`config.mk`:
```
export PLATFORM = ihp-sg13g2
export DESIGN_NAME = pipe_hazard_ctrl
export DESIGN_NICKNAME = d
export VERILOG_FILES = /design/src/rtl/pipe_hazard_pkg.sv /design/src/rtl/pipe_hazard_ctrl_fwd_select.sv /design/src/rtl/pipe_hazard_ctrl.sv
export SDC_FILE = /design/constraint.sdc
export NUM_CORES = 1
export LEC_CHECK = 0
export BUFFER_PORTS_ARGS = -buffer_cell sg13g2_buf_2
export CORE_MARGIN = 20
export CORE_UTILIZATION = 30
export DETAILED_ROUTE_END_ITERATION = 7
export GPL_TIMING_DRIVEN = 0
export HOLD_SLACK_MARGIN = 0.1
export PLACE_DENSITY = 0.63
export SYNTH_ARGS = -nofsm -noshare
export SYNTH_HDL_FRONTEND = slang
export SYNTH_SLANG_ARGS = --single-unit
```
`constraint.sdc`:
```
create_clock -name clk -period 3.3 [get_ports clk]
set_input_delay 0.495 -clock clk [delete_from_list [all_inputs] [get_ports clk]]
set_output_delay 0.495 -clock clk [all_outputs]
set_load 0.01 [all_outputs]
```
`src/rtl/pipe_hazard_pkg.sv`:
```
// pipe_hazard_pkg: shared types and helpers for the pipeline hazard controller
package pipe_hazard_pkg;
  typedef enum logic [1:0] {HZ_RUN = 2'd0, HZ_STALL = 2'd1, HZ_FLUSH = 2'd2} hz_state_t;
  localparam int FWD_REGFILE = 0;
  function automatic int sel_width(input int nstg);
    return $clog2(nstg + 1);
  endfunction
endpackage

```
`src/rtl/pipe_hazard_ctrl_fwd_select.sv`:
```
// fwd_select: per-operand forwarding priority encoder over the post-EX stages
// Ports: rs (EX source), rd_stg/wen_stg/load_stg (stage k in slice k-1), sel (0 = regfile, k = stage k)
module fwd_select
  import pipe_hazard_pkg::*;
#(
  parameter int RADDR_W = 5,
  parameter int NSTG = 2,
  parameter int LOAD_FWD_MIN = 2,
  parameter int SEL_W = 2
) (
  input  logic [RADDR_W-1:0]      rs,
  input  logic [NSTG*RADDR_W-1:0] rd_stg,
  input  logic [NSTG-1:0]         wen_stg,
  input  logic [NSTG-1:0]         load_stg,
  output logic [SEL_W-1:0]        sel
);
  // scan oldest to youngest so the lowest matching stage overwrites the rest
  always_comb begin
    sel = SEL_W'(FWD_REGFILE);
    for (int k = NSTG; k >= 1; k--)
      if (wen_stg[k-1] && rd_stg[(k-1)*RADDR_W +: RADDR_W] != '0 &&
          rd_stg[(k-1)*RADDR_W +: RADDR_W] == rs && !(load_stg[k-1] && k < LOAD_FWD_MIN))
        sel = SEL_W'(k);
  end
endmodule

```
`src/rtl/pipe_hazard_ctrl.sv`:
```
// pipe_hazard_ctrl: RV32I forwarding select, load-use stall and branch flush sequencer
// Inputs: clk, reset_n (async, active low), ID sources rs1_id/rs2_id with use flags, EX rs1_ex/rs2_ex/rd_ex,
//   wen_ex, load_ex, per-stage rd_stg/wen_stg/load_stg, pc_sel (taken branch/jump).
// Outputs: fwd_sel_a/fwd_sel_b, stall_pc, stall_ifid, flush_ifid, flush_idex, stall_cnt, flush_cnt.
// Option: define HAZARD_PERF_EN to build the saturating stall/flush performance counters.
module pipe_hazard_ctrl
  import pipe_hazard_pkg::*;
#(
  parameter int RADDR_W = 5,
  parameter int NSTG = 2,
  parameter int LOAD_LAT = 1,
  parameter int FLUSH_DEPTH = 2,
  parameter int LOAD_FWD_MIN = 2,
  localparam int SEL_W = sel_width(NSTG)
) (
  input  logic                    clk,
  input  logic                    reset_n,
  input  logic [RADDR_W-1:0]      rs1_id,
  input  logic                    use_rs1_id,
  input  logic [RADDR_W-1:0]      rs2_id,
  input  logic                    use_rs2_id,
  input  logic [RADDR_W-1:0]      rs1_ex,
  input  logic [RADDR_W-1:0]      rs2_ex,
  input  logic [RADDR_W-1:0]      rd_ex,
  input  logic                    wen_ex,
  input  logic                    load_ex,
  input  logic [NSTG*RADDR_W-1:0] rd_stg,
  input  logic [NSTG-1:0]         wen_stg,
  input  logic [NSTG-1:0]         load_stg,
  input  logic                    pc_sel,
  output logic [SEL_W-1:0]        fwd_sel_a,
  output logic [SEL_W-1:0]        fwd_sel_b,
  output logic                    stall_pc,
  output logic                    stall_ifid,
  output logic                    flush_ifid,
  output logic                    flush_idex,
  output logic [31:0]             stall_cnt,
  output logic [31:0]             flush_cnt
);
  hz_state_t state, nstate;
  logic [31:0] cnt, ncnt;
  logic [SEL_W-1:0] sel_a, sel_b;
  logic hz, do_flush, do_stall;
  fwd_select #(.RADDR_W(RADDR_W), .NSTG(NSTG), .LOAD_FWD_MIN(LOAD_FWD_MIN), .SEL_W(SEL_W)) u_fwd_a (
    .rs(rs1_ex), .rd_stg(rd_stg), .wen_stg(wen_stg), .load_stg(load_stg), .sel(sel_a)
  );
  fwd_select #(.RADDR_W(RADDR_W), .NSTG(NSTG), .LOAD_FWD_MIN(LOAD_FWD_MIN), .SEL_W(SEL_W)) u_fwd_b (
    .rs(rs2_ex), .rd_stg(rd_stg), .wen_stg(wen_stg), .load_stg(load_stg), .sel(sel_b)
  );
  assign hz = load_ex & wen_ex & (rd_ex != '0) &
              ((use_rs1_id & (rs1_id == rd_ex)) | (use_rs2_id & (rs2_id == rd_ex)));
  // a taken branch outranks everything; a pending load-use hazard is dropped behind a flush
  assign do_flush = pc_sel | (state == HZ_FLUSH);
  assign do_stall = !do_flush && (state == HZ_STALL || hz);
  always_comb begin
    nstate = state;
    ncnt = cnt;
    if (pc_sel) begin
      nstate = FLUSH_DEPTH > 1 ? HZ_FLUSH : HZ_RUN;
      ncnt = 32'(FLUSH_DEPTH - 1);
    end else if (state != HZ_RUN) begin
      nstate = cnt == 1 ? HZ_RUN : state;
      ncnt = cnt - 1;
    end else if (hz) begin
      nstate = LOAD_LAT > 1 ? HZ_STALL : HZ_RUN;
      ncnt = 32'(LOAD_LAT - 1);
    end
  end
  always_ff @(posedge clk or negedge reset_n)
    if (!reset_n) begin
      state <= HZ_RUN;
      cnt <= '0;
    end else begin
      state <= nstate;
      cnt <= ncnt;
    end
  // combinational outputs are forced low for as long as reset is held
  assign fwd_sel_a = reset_n ? sel_a : '0;
  assign fwd_sel_b = reset_n ? sel_b : '0;
  assign stall_pc = reset_n & do_stall;
  assign stall_ifid = reset_n & do_stall;
  assign flush_ifid = reset_n & do_flush;
  assign flush_idex = reset_n & (do_flush | do_stall);
`ifdef HAZARD_PERF_EN
  logic [31:0] s_cnt, f_cnt;
  always_ff @(posedge clk or negedge reset_n)
    if (!reset_n) begin
      s_cnt <= '0;
      f_cnt <= '0;
    end else begin
      if (do_stall && ~&s_cnt) s_cnt <= s_cnt + 1;
      if (pc_sel && ~&f_cnt) f_cnt <= f_cnt + 1;
    end
  assign stall_cnt = s_cnt;
  assign flush_cnt = f_cnt;
`else
  assign stall_cnt = '0;
  assign flush_cnt = '0;
`endif
endmodule

```
==> metrics.md, run 1 <==
| Metric | Value |
|---|---|
| Run status | `finished, final reports clean` |
| GRT busiest layer | `Metal2` |
| CTS Root Cell | `buf_4` |
| CTS tree | `built` |
| R2R setup slack | `between 1.5 and 2 ns` |
| Global-route wire length before repair | `16910 um` |
| DR WL/cell | `23.04 um` |
| MaxCap Viol Count | `0` |
| Vias/cell | `4.979` |
| Placed cell count | `461` |
| Share of layout cells above drive strength 1 | `15.51%` |
| Sw power | `approximately 0.00056 W` |
| Max VDD drop | `0.003760 V` |
| Metal3 usage in global routing | `a little under a tenth` |
| Sink Count | `33` |
| Post-DP HPWL | `9251 um` |
| Final nets | `518` |
| Cells after Synth | `332` |
| Least-Margin Pin Slew | `0.2988 ns` |
| Startpoint class of the critical path | `input pin` |
| Final WL | `10990 um` |
| Chip width | `roughly 160 um` |
| Metal4 Use GR | `0%` |
| WP data arrival | `1.76 ns` |
| Detail Route Antenna Nets | `0` |
| Clk pwr share | `12.0%` |
| Area grow syn2layout | `26.67%` |
| Metal4 Routed Length | `203 um` |
| Power per cell area | `300.9 nW/um^2` |
| Yosys cell types | `31` |
| Fin crit share | `68.48%` |
| Largest net degree at the start of global routing | `9` |
| DRC viols | `0` |
| Most frequent cells in the layout | `buf_1 (83), tielo (64), buf_2 (57)` |
| Vias in the first global route | `2571` |
| Clk_skew | `~0.0055 ns` |
| Iteration-0 DRC Markers | `129` |
| Average size of a mapped cell | `13.54 um^2` |
| Combinational power share | `38.9%` |
| Rows | `31` |
| Switching fraction of total power | `32.93%` |
| Die H | `162.4 um` |
| Seq/Total Area, Yosys | `35.96%` |
| Initial DRT Pass Iterations | `4` |
| Leak pwr | `~550 nW` |
| Worst setup EP type | `output pin` |
| Normalized max-slew margin | `88.09%` |
| TritonCTS Buffers | `9` |
| RSZ-0062 raised after global routing | `false` |
| Starting density of the core | `a little under a third` |
| Setup TNS Final | `0 ns` |
| Total GRT Usage | `roughly 5.8%` |
| Post CTS Setup Buffer Count | `0` |
| I/O Buffers | `52` |
| Critical path class | `in2out` |
| Clock transition at path regs | `0.04 ns` |
| Worst skew pair latency | `between 0.2 and 0.25 ns` |
| Int Power | `0.001149 W` |
| Clk buf depth | `2` |
| Io pins | `between 100 and 150` |
| Final min period | `2.260 ns` |
| Crit Path Max Fanout | `8` |
| Fillers | `947` |
| Hold WC Path Type | `reg2reg` |
| Total gr overflow | `0` |
| Final Hold Fails | `0` |
| Die area | `26380 um^2` |
| Commonest non-fill, non-tap cell in the layout | `buf_1` |
| Max-fanout violation count | `0` |
| Max-slew violations | `0` |
| Mapped cell area | `~4500 um^2` |
| Final Non-Filler Cells | `477` |
| Routed vias | `about 2.4k` |
| CTS resizes | `0` |
| Routed Metal2 length | `between 5000 and 6000 um` |
| # diodes | `0` |
| Initial antenna violation count | `0` |
| GRT Metal2 Usage | `roughly 14%` |
| Final setup viols | `0` |
| Fmax | `roughly 440 MHz` |
| H-tree levels | `3` |
| #FFs+latches synth | `33` |
| Yosys synthesis warning count | `1` |
| GPL Wtd Cong | `0.5989` |
| Hold-fix buffers, CTS | `0` |
| Proportion of power drawn by flip-flops and latches | `49.1%` |
| N_taps | `0` |
| Floorplan core area | `14290 um^2` |
| Worst path required time | `2.80 ns` |
| DR WL Metal3 | `4849 um` |
==> cell type report <==
cell class                      count  area (um^2)  share of cell area (%)
Timing Repair Buffer               66        573.4                   10.07
Clock buffer                        9        130.6                   2.294
Clock inverter                      7        38.10                  0.6690
Sequential cell                    33         1617                   28.38
Inverter                           16        87.09                   1.529
Multi-Input combinational cell    207         2215                   38.90
Buffer                             75        569.7                   10.00
Tie cell                           64        464.5                   8.155
==> final timing paths <==
| path | start | to | depth (start not counted) |
|---|---|---|---|
| setup / recovery | rd_ex[2] | flush_idex | 10 |
| hold / removal | state[1] | state[1] | 1 |
| setup reg to reg | cnt[6] | cnt[22] | 6 |
| hold reg to reg | state[1] | state[1] | 1 |
| max in group asynchronous | reset_n | cnt[24] | 4 |
| min in group asynchronous | reset_n | cnt[25] | 2 |
==> kinds of logic after synthesis <==
| kind of cell | synth area share [%] |
|---|---|
| buffers and inverters | 14.61 |
| AND/OR/NAND/NOR | 23.37 |
| flip-flops | 35.96 |
| multiplexers | 2.058 |
| XOR/XNOR | 9.686 |
| AO/OA/AOI/OAI | 14.16 |
| other | 0.1614 |
==> layer usage <==
| metal | up-vias | part of all wire (%) |
|---|---|---|
| Metal5 | - | 0 |
| Metal4 | 0 | 1.8 |
| Metal3 | 34 | 44 |
| Metal2 | 1034 | 54 |
| Metal1 | 1307 | - |
==> state kept, by name, indices dropped and copies added, names as in the netlist <==
| register | flops |
|---|---|
| cnt | 32 |
| state | 1 |
==> Yosys cell counts <==
cell | count | area share [%]
nand2_1 | 13 | 2.1
and3_1 | 1 | 0.28
nand3_1 | 7 | 1.4
mux2_2 | 1 | 0.44
or4_1 | 4 | 1.3
or2_1 | 4 | 0.81
inv_1 | 16 | 1.9
nor4_2 | 2 | 0.97
a21o_1 | 16 | 4.5
nand2_2 | 1 | 0.24
mux2_1 | 4 | 1.6
nor3_1 | 16 | 3.2
xor2_1 | 20 | 6.5
a22oi_1 | 4 | 0.97
buf_8 | 1 | 0.52
xnor2_1 | 10 | 3.2
nand2b_1 | 6 | 1.2
tielo | 1 | 0.16
a21oi_1 | 15 | 3.0
dfrbpq_1 | 33 | 36
nor3_2 | 3 | 1.1
nor2b_1 | 9 | 1.8
and2_1 | 11 | 2.2
buf_2 | 5 | 1.0
nor2_1 | 14 | 2.3
nor4_1 | 13 | 3.1
nand3b_1 | 1 | 0.28
or3_1 | 1 | 0.28
nand4_1 | 3 | 0.73
buf_1 | 69 | 11
o21ai_1 | 28 | 5.6
==> worst max-delay path, stage by stage <==
cell     delay [ns]
buf_2          0.08
xor2_1         0.10
nor4_1         0.17
a22oi_1        0.16
o21ai_1        0.13
buf_2          0.13
buf_2          0.11
buf_1          0.19
and2_1         0.13
buf_2          0.08
==> per-stage QoR <==
step	cell area, um^2	hold slack [ns]	power (W)	worst slack [ns]	utilization, %
global route	5695	0.3212	0.001822	0.8721	39.87
global placement	5425	0.3050	0.001468	1.156	37.97
floorplan	4953	0.2896	0.001318	1.504	-
finish	5695	0.3082	0.001714	1.040	39.87
detailed placement	5527	0.3005	0.001500	1.017	38.68
CTS	5695	0.3116	0.001711	1.011	39.87
==> power by group through the flow <==
stage	Clock (W)	Combinational, W	Sequential, W
3_5_place_dp	0	0.000654	0.000845
3_3_place_gp	0	0.000619	0.000849
4_1_cts	0.000213	0.000658	0.000840
6_report	0.000206	0.000667	0.000841
2_1_floorplan	0	0.000490	0.000828
5_1_grt	0.000231	0.000738	0.000853
No activity file was read; power rests on OpenSTA's default activity.
==> inputs of run 2 (changes only) <==
- PLACE_DENSITY: 0.63 -> 0.65
- clock period: 3.3 -> 1.8 ns (I/O delays scaled with it)
==> metrics.md, run 2 (synthesis results as in run 1) <==
| Metric | Value |
|---|---|
| Final nets | `520 (was 518)` |
| WP depth | `8 (was 10)` |
| Commonest non-fill, non-tap cell in the layout | `buf_1 (unchanged)` |
| Worst skew pair latency | `0.23 ns (was 0.22 ns)` |
| N_taps | `0 (unchanged)` |
| Worst path required time | `1.53 ns (was 2.80 ns)` |
| Setup TNS Final | `0 ns (unchanged)` |
| RSZ-0062 raised after global routing | `false (unchanged)` |
| Placed cell count | `462 (was 461)` |
| Fmax | `600.7 MHz` |
| Starting density of the core | `31.47% (unchanged)` |
| Chip width | `162.4 um (unchanged)` |
| WP buf/inv | `5 (unchanged)` |
| Hold-fix buffers, CTS | `0 (unchanged)` |
| RR Endpoint | `cnt[23] (was cnt[22])` |
| Post-DP HPWL | `9333 um (was 9251 um)` |
| Power per cell area | `551.7 nW/um^2 (was 300.9 nW/um^2)` |
| Most common cell on crit path | `buf_2 (unchanged)` |
| Hold WC Path Type | `in2reg (was reg2reg)` |
| Initial antenna violation count | `0 (unchanged)` |
| Leak pwr | `555.9 nW (was 552.3 nW)` |
| TritonCTS Buffers | `9 (unchanged)` |
| Total GRT Usage | `5.711% (was 5.756%)` |
| Iteration-0 DRC Markers | `92 (was 129)` |
| Vias in the first global route | `2579 (was 2571)` |
| GPL Wtd Cong | `0.6011 (was 0.5989)` |
| Crit. Startpoint | `reset_n (was rd_ex[2])` |
| Sink Count | `33 (unchanged)` |
| Critical path class | `in2out (unchanged)` |
| Final Non-Filler Cells | `479 (was 477)` |
| Pwr Total | `0.003158 W (was 0.001714 W)` |
| Largest net degree at the start of global routing | `9 (unchanged)` |
| Die H | `162.4 um (unchanged)` |
| Area grow syn2layout | `27.32% (was 26.67%)` |
| Post-Layout Inst Area | `5724 um^2 (was 5695 um^2)` |
| Slowest CP cell | `or4_1 (was buf_1)` |
| I/O Buffers | `52 (unchanged)` |
| Max VDD drop | `0.008934 V (was 0.003760 V)` |
| CP cell instances | `buf_2 -> buf_1 -> buf_1 -> buf_2 -> nand3_1 -> or4_1 -> nor4_1 -> buf_2 (was buf_2 -> xor2_1 -> nor4_1 -> a22oi_1 -> o21ai_1 -> buf_2 -> buf_2 -> buf_1 -> and2_1 -> buf_2)` |
| Detail Route Antenna Nets | `0 (unchanged)` |
| CTS tree | `built (unchanged)` |
| Die area | `26380 um^2 (unchanged)` |
| Floorplan core area | `14290 um^2 (unchanged)` |
| Vias/cell | `5.050 (was 4.979)` |
| Run status | `finished, final reports clean (unchanged)` |
| Global-route wire length before repair | `16680 um (was 16910 um)` |
| Max-fanout violation count | `0 (unchanged)` |
| Number of flip-flops in the largest register | `32 (unchanged)` |
| Reg with most FFs | `cnt (unchanged)` |
| Final setup viols | `0 (unchanged)` |
| WP data arrival | `1.39 ns (was 1.76 ns)` |
| Placed Area | `5534 um^2 (was 5527 um^2)` |
| Startpoint class of the critical path | `input pin (unchanged)` |
| Largest delay share family, worst path | `buffers and inverters (unchanged)` |
| CTS Root Cell | `buf_4 (unchanged)` |
| Final min period | `1.665 ns` |
| Final Hold Fails | `0 (unchanged)` |
| Largest stage delay, worst path | `0.22 ns (was 0.19 ns)` |
| MaxCap Viol Count | `0 (unchanged)` |
| Share of layout cells above drive strength 1 | `16.08% (was 15.51%)` |
| Crit Path Max Fanout | `8 (unchanged)` |
| Fin crit share | `92.49%` |
| RR Startpoint | `cnt[6] (unchanged)` |
| R2R setup slack | `0.32 ns (was 1.83 ns)` |
| DRC viols | `0 (unchanged)` |
| Worst setup path endpoint | `fwd_sel_a[1] (was flush_idex)` |
| Normalized max-slew margin | `86.40% (was 88.09%)` |
| Clk buf depth | `2 (unchanged)` |
| Least-Margin Pin Slew | `0.3410 ns (was 0.2988 ns)` |
| Clock transition at path regs | `0.04 ns (about the same)` |
| H-tree levels | `3 (unchanged)` |
| Io pins | `118 (unchanged)` |
| Final WL | `11080 um (was 10990 um)` |
| Max-slew violations | `0 (unchanged)` |
| Worst setup EP type | `output pin (unchanged)` |
| Worst reg2reg path depth | `6 (unchanged)` |
| Routed vias | `2419 (was 2375)` |
| Initial DRT Pass Iterations | `4 (unchanged)` |
| # diodes | `0 (unchanged)` |
| Most frequent cells in the layout | `buf_1 (83), tielo (64), buf_2 (59) (was buf_1 (83), tielo (64), buf_2 (57))` |
| Clk_skew | `0.006960 ns (was 0.005472 ns)` |
| Total gr overflow | `0 (unchanged)` |
| DR WL/cell | `23.13 um (was 23.04 um)` |
| Top flop regs | `cnt: 32 flops, state: 1 flops (unchanged)` |
| Rows | `31 (unchanged)` |
-- run 2: through the flow --
stage / setup slack, ns / utilization (%) / hold WS (ns)
after detailed placement: -0.02144 / 38.74 / 0.3000
after global placement: 0.1217 / 37.97 / 0.3032
after CTS: 0.02216 / 39.93 / 0.1961
after floorplan: 0.4541 / - / 0.2896
final: 0.1352 / 40.07 / 0.2080
after global routing: 0.02394 / 40.07 / 0.2035
-- run 2: how the worst min path moves through the flow --
stage	startpoint	end	slack [ns]	depth (start not counted)
floorplan	cnt[31]	cnt[31]	0.29	2
global placement	cnt[28]	cnt[28]	0.30	1
detailed placement	state[1]	state[1]	0.30	1
CTS	pc_sel	cnt[7]	0.20	2
global route	pc_sel	cnt[7]	0.20	2
finish	pc_sel	cnt[7]	0.21	2
-- run 2: layer usage --
layer	part of all wire (%)	routed length [um]	GRT usage, %	vias to the layer above
Metal5	0	0	0	-
Metal4	3.4	376	0	0
Metal1	-	-	-	1316
Metal3	44	4882	9.566	65
Metal2	53	5819	13.75	1038
-- run 2: layout make-up --
class / instances / area (um^2)
flip-flops and latches: 33 / 1617
tie cells: 64 / 464.5
fillers: 935 / 8562
inverters: 16 / 87.09
clock buffers: 9 / 130.6
multi-input cells: 207 / 2226
repair buffers: 68 / 591.5
clock inverters: 7 / 38.10
plain buffers: 75 / 569.7
-- run 2: where the power goes --
group          switching, W  internal [W]  total [W]
clock network      0.000183      0.000194   0.000378
logic              0.000707      0.000534    0.00124
registers          0.000159       0.00138    0.00154
total               0.00105       0.00211    0.00316
-- run 2: worst reg2reg max path, stage delays in order, from the launching register on --
cell and delay (ns):
dfrbpq_1 0.20, nor4_2 0.25, nand4_1 0.36, or2_1 0.24, nor3_2 0.10, o21ai_1 0.08
a21o_1 0.13
-- run 2: what timing repair did --
item / CTS / global route
setup endpoints to repair: 1 / 2
resized for setup: 1 / 2
hold endpoints to repair: 0 / 0
setup buffers: 0 / 1
pin swaps: 0 / 1
==> inputs of run 3 (changes only) <==
- clock period: 1.8 -> 1.45 ns (I/O delays scaled with it)
==> metrics.md, run 3 (synthesis results as in run 1) <==
| Metric | Value |
|---|---|
| Run status | `finished, final reports clean (unchanged)` |
| Multi-input gate area | `2241 um^2 (was 2226 um^2)` |
| Final nets | `528 (was 520)` |
| Clk buf depth | `2 (unchanged)` |
| GPL Wtd Cong | `0.6011 (unchanged)` |
| CTS tree | `built (unchanged)` |
| Worst skew pair latency | `0.23 ns (about the same)` |
| CTS Root Cell | `buf_4 (unchanged)` |
| Share of layout cells above drive strength 1 | `17.25% (was 16.08%)` |
| Critical path class | `in2out (unchanged)` |
| Hold-fix buffers, CTS | `0 (unchanged)` |
| Post-DP HPWL | `9333 um (unchanged)` |
| Chip width | `162.4 um (unchanged)` |
| Area grow syn2layout | `31.72% (was 27.32%)` |
| Global-route wire length before repair | `16880 um (was 16680 um)` |
| Largest net degree at the start of global routing | `9 (unchanged)` |
| Number of flip-flops in the largest register | `32 (unchanged)` |
| Fillers | `916 (was 935)` |
| Fin crit share | `97.66%` |
| Rows | `31 (unchanged)` |
| DR WL/cell | `23.39 um (was 23.13 um)` |
| Die area | `26380 um^2 (unchanged)` |
| Final setup viols | `0 (unchanged)` |
| Max-fanout violation count | `0 (unchanged)` |
| DRC viols | `0 (unchanged)` |
| Final Hold Fails | `0 (unchanged)` |
| Starting density of the core | `31.47% (unchanged)` |
| Die H | `162.4 um (unchanged)` |
| Initial antenna violation count | `0 (unchanged)` |
| Floorplan core area | `14290 um^2 (unchanged)` |
| Reg area | `1617 um^2 (unchanged)` |
| Placed cell count | `462 (unchanged)` |
| Fmax | `706.1 MHz` |
| Most frequent cells in the layout | `buf_1 (86), tielo (64), buf_2 (59) (was buf_1 (83), tielo (64), buf_2 (59))` |
| Commonest non-fill, non-tap cell in the layout | `buf_1 (unchanged)` |
| Hold WC Path Type | `in2reg (unchanged)` |
| Worst setup EP type | `output pin (unchanged)` |
| Clk_skew | `0.007047 ns (was 0.006960 ns)` |
| Io pins | `118 (unchanged)` |
| Reg with most FFs | `cnt (unchanged)` |
| # diodes | `0 (unchanged)` |
| Least-Margin Pin Slew | `0.2525 ns (was 0.3410 ns)` |
| H-tree levels | `3 (unchanged)` |
| Worst path required time | `1.23 ns (was 1.53 ns)` |
| Startpoint class of the critical path | `input pin (unchanged)` |
| I/O Buffers | `52 (unchanged)` |
| TritonCTS Buffers | `9 (unchanged)` |
| Power per cell area | `682.7 nW/um^2 (was 551.7 nW/um^2)` |
| MaxCap Viol Count | `0 (unchanged)` |
| Setup TNS Final | `0 ns (unchanged)` |
| RSZ-0062 raised after global routing | `true (was false)` |
| Iteration-0 DRC Markers | `86 (was 92)` |
| Total gr overflow | `0 (unchanged)` |
| Leak pwr | `549.5 nW (was 555.9 nW)` |
| Vias in the first global route | `2584 (was 2579)` |
| Vias/cell | `5.103 (was 5.050)` |
| WP data arrival | `1.20 ns (was 1.39 ns)` |
| Clock transition at path regs | `0.04 ns (about the same)` |
| Detail Route Antenna Nets | `0 (unchanged)` |
| Final Non-Filler Cells | `487 (was 479)` |
| Final min period | `between 1 and 1.5 ns` |
| Crit Path Max Fanout | `7 (was 8)` |
| Max VDD drop | `0.01212 V (was 0.008934 V)` |
| Initial DRT Pass Iterations | `4 (unchanged)` |
| Max-slew violations | `0 (unchanged)` |
| Top flop regs | `cnt: 32 flops, state: 1 flops (unchanged)` |
| N_taps | `0 (unchanged)` |
| Total GRT Usage | `5.771% (was 5.711%)` |
| Routed vias | `2485 (was 2419)` |
| Normalized max-slew margin | `89.93% (was 86.40%)` |
| Sink Count | `33 (unchanged)` |
| R2R setup slack | `0.09 ns (was 0.32 ns)` |
| Final WL | `11390 um (was 11080 um)` |
run 3: changes by cell type in the layout (fill, tap and decap cells not counted):
cell | previous run | this run
buf_1 | 83 | 86
buf_16 | 0 | 2
buf_8 | 1 | 4
nor2_1 | 14 | 13
nor2_2 | 0 | 1
nor4_1 | 12 | 11
nor4_2 | 3 | 4
run 3: where the power goes:
group / switching [W] / internal (W)
clock network: 0.000229 / 0.000241
logic: 0.000911 / 0.000747
registers: 0.000200 / 0.00171
total: 0.00134 / 0.00270
run 3: final cells by class:
type                            instances  area share (%)
Clock inverter                          7          0.6434
Buffer                                 75           9.865
Timing Repair Buffer                   76           12.84
Tie cell                               64           7.843
Inverter                               16           1.471
Multi-Input combinational cell        207           37.84
Clock buffer                            9           2.206
Sequential cell                        33           27.30
run 3: path summary, 6_finish.rpt:
check,to,cells after the start,start
max in group asynchronous,cnt[25],3,reset_n
setup reg to reg,cnt[17],8,state[1]
min in group asynchronous,cnt[9],1,reset_n
hold reg to reg,state[1],1,state[1]
hold / removal,cnt[7],2,pc_sel
setup / recovery,flush_idex,10,rd_ex[2]
run 3: metal layers:
metal / global-route usage, % / up-vias / wire, um
Metal5: 0 / - / 0
Metal4: 0 / 0 / 341
Metal3: 9.619 / 55 / 4976
Metal2: 13.96 / 1096 / 6074
Metal1: - / 1334 / -
run 3: critical path, cell delays in order:
cell	delay [ns]
buf_16	0.06
xor2_1	0.11
nor4_2	0.17
a22oi_1	0.10
o21ai_1	0.10
buf_2	0.12
buf_8	0.08
buf_16	0.07
and2_1	0.08
buf_2	0.09
run 3: per-stage QoR:
stage          total power [W]  area, um^2  hold WS, ns  util, %  setup slack, ns
6_report              0.004043        5922       0.1549    41.45          0.03386
2_1_floorplan         0.003000        4953       0.2702        -           0.2091
3_5_place_dp          0.003434        5534       0.3000    38.74          -0.2664
4_1_cts               0.003980        5782       0.1436    40.48         0.001274
3_3_place_gp          0.003340        5425       0.3032    37.97          -0.1233
5_1_grt               0.004283        5922       0.1510    41.45         -0.04389
run 3: timing repair:
item / CTS / global route
gates cloned: 0 / 0
resized for setup: 8 / 10
pin swaps: 7 / 9
setup endpoints to repair: 4 / 23
setup buffers: 6 / 6
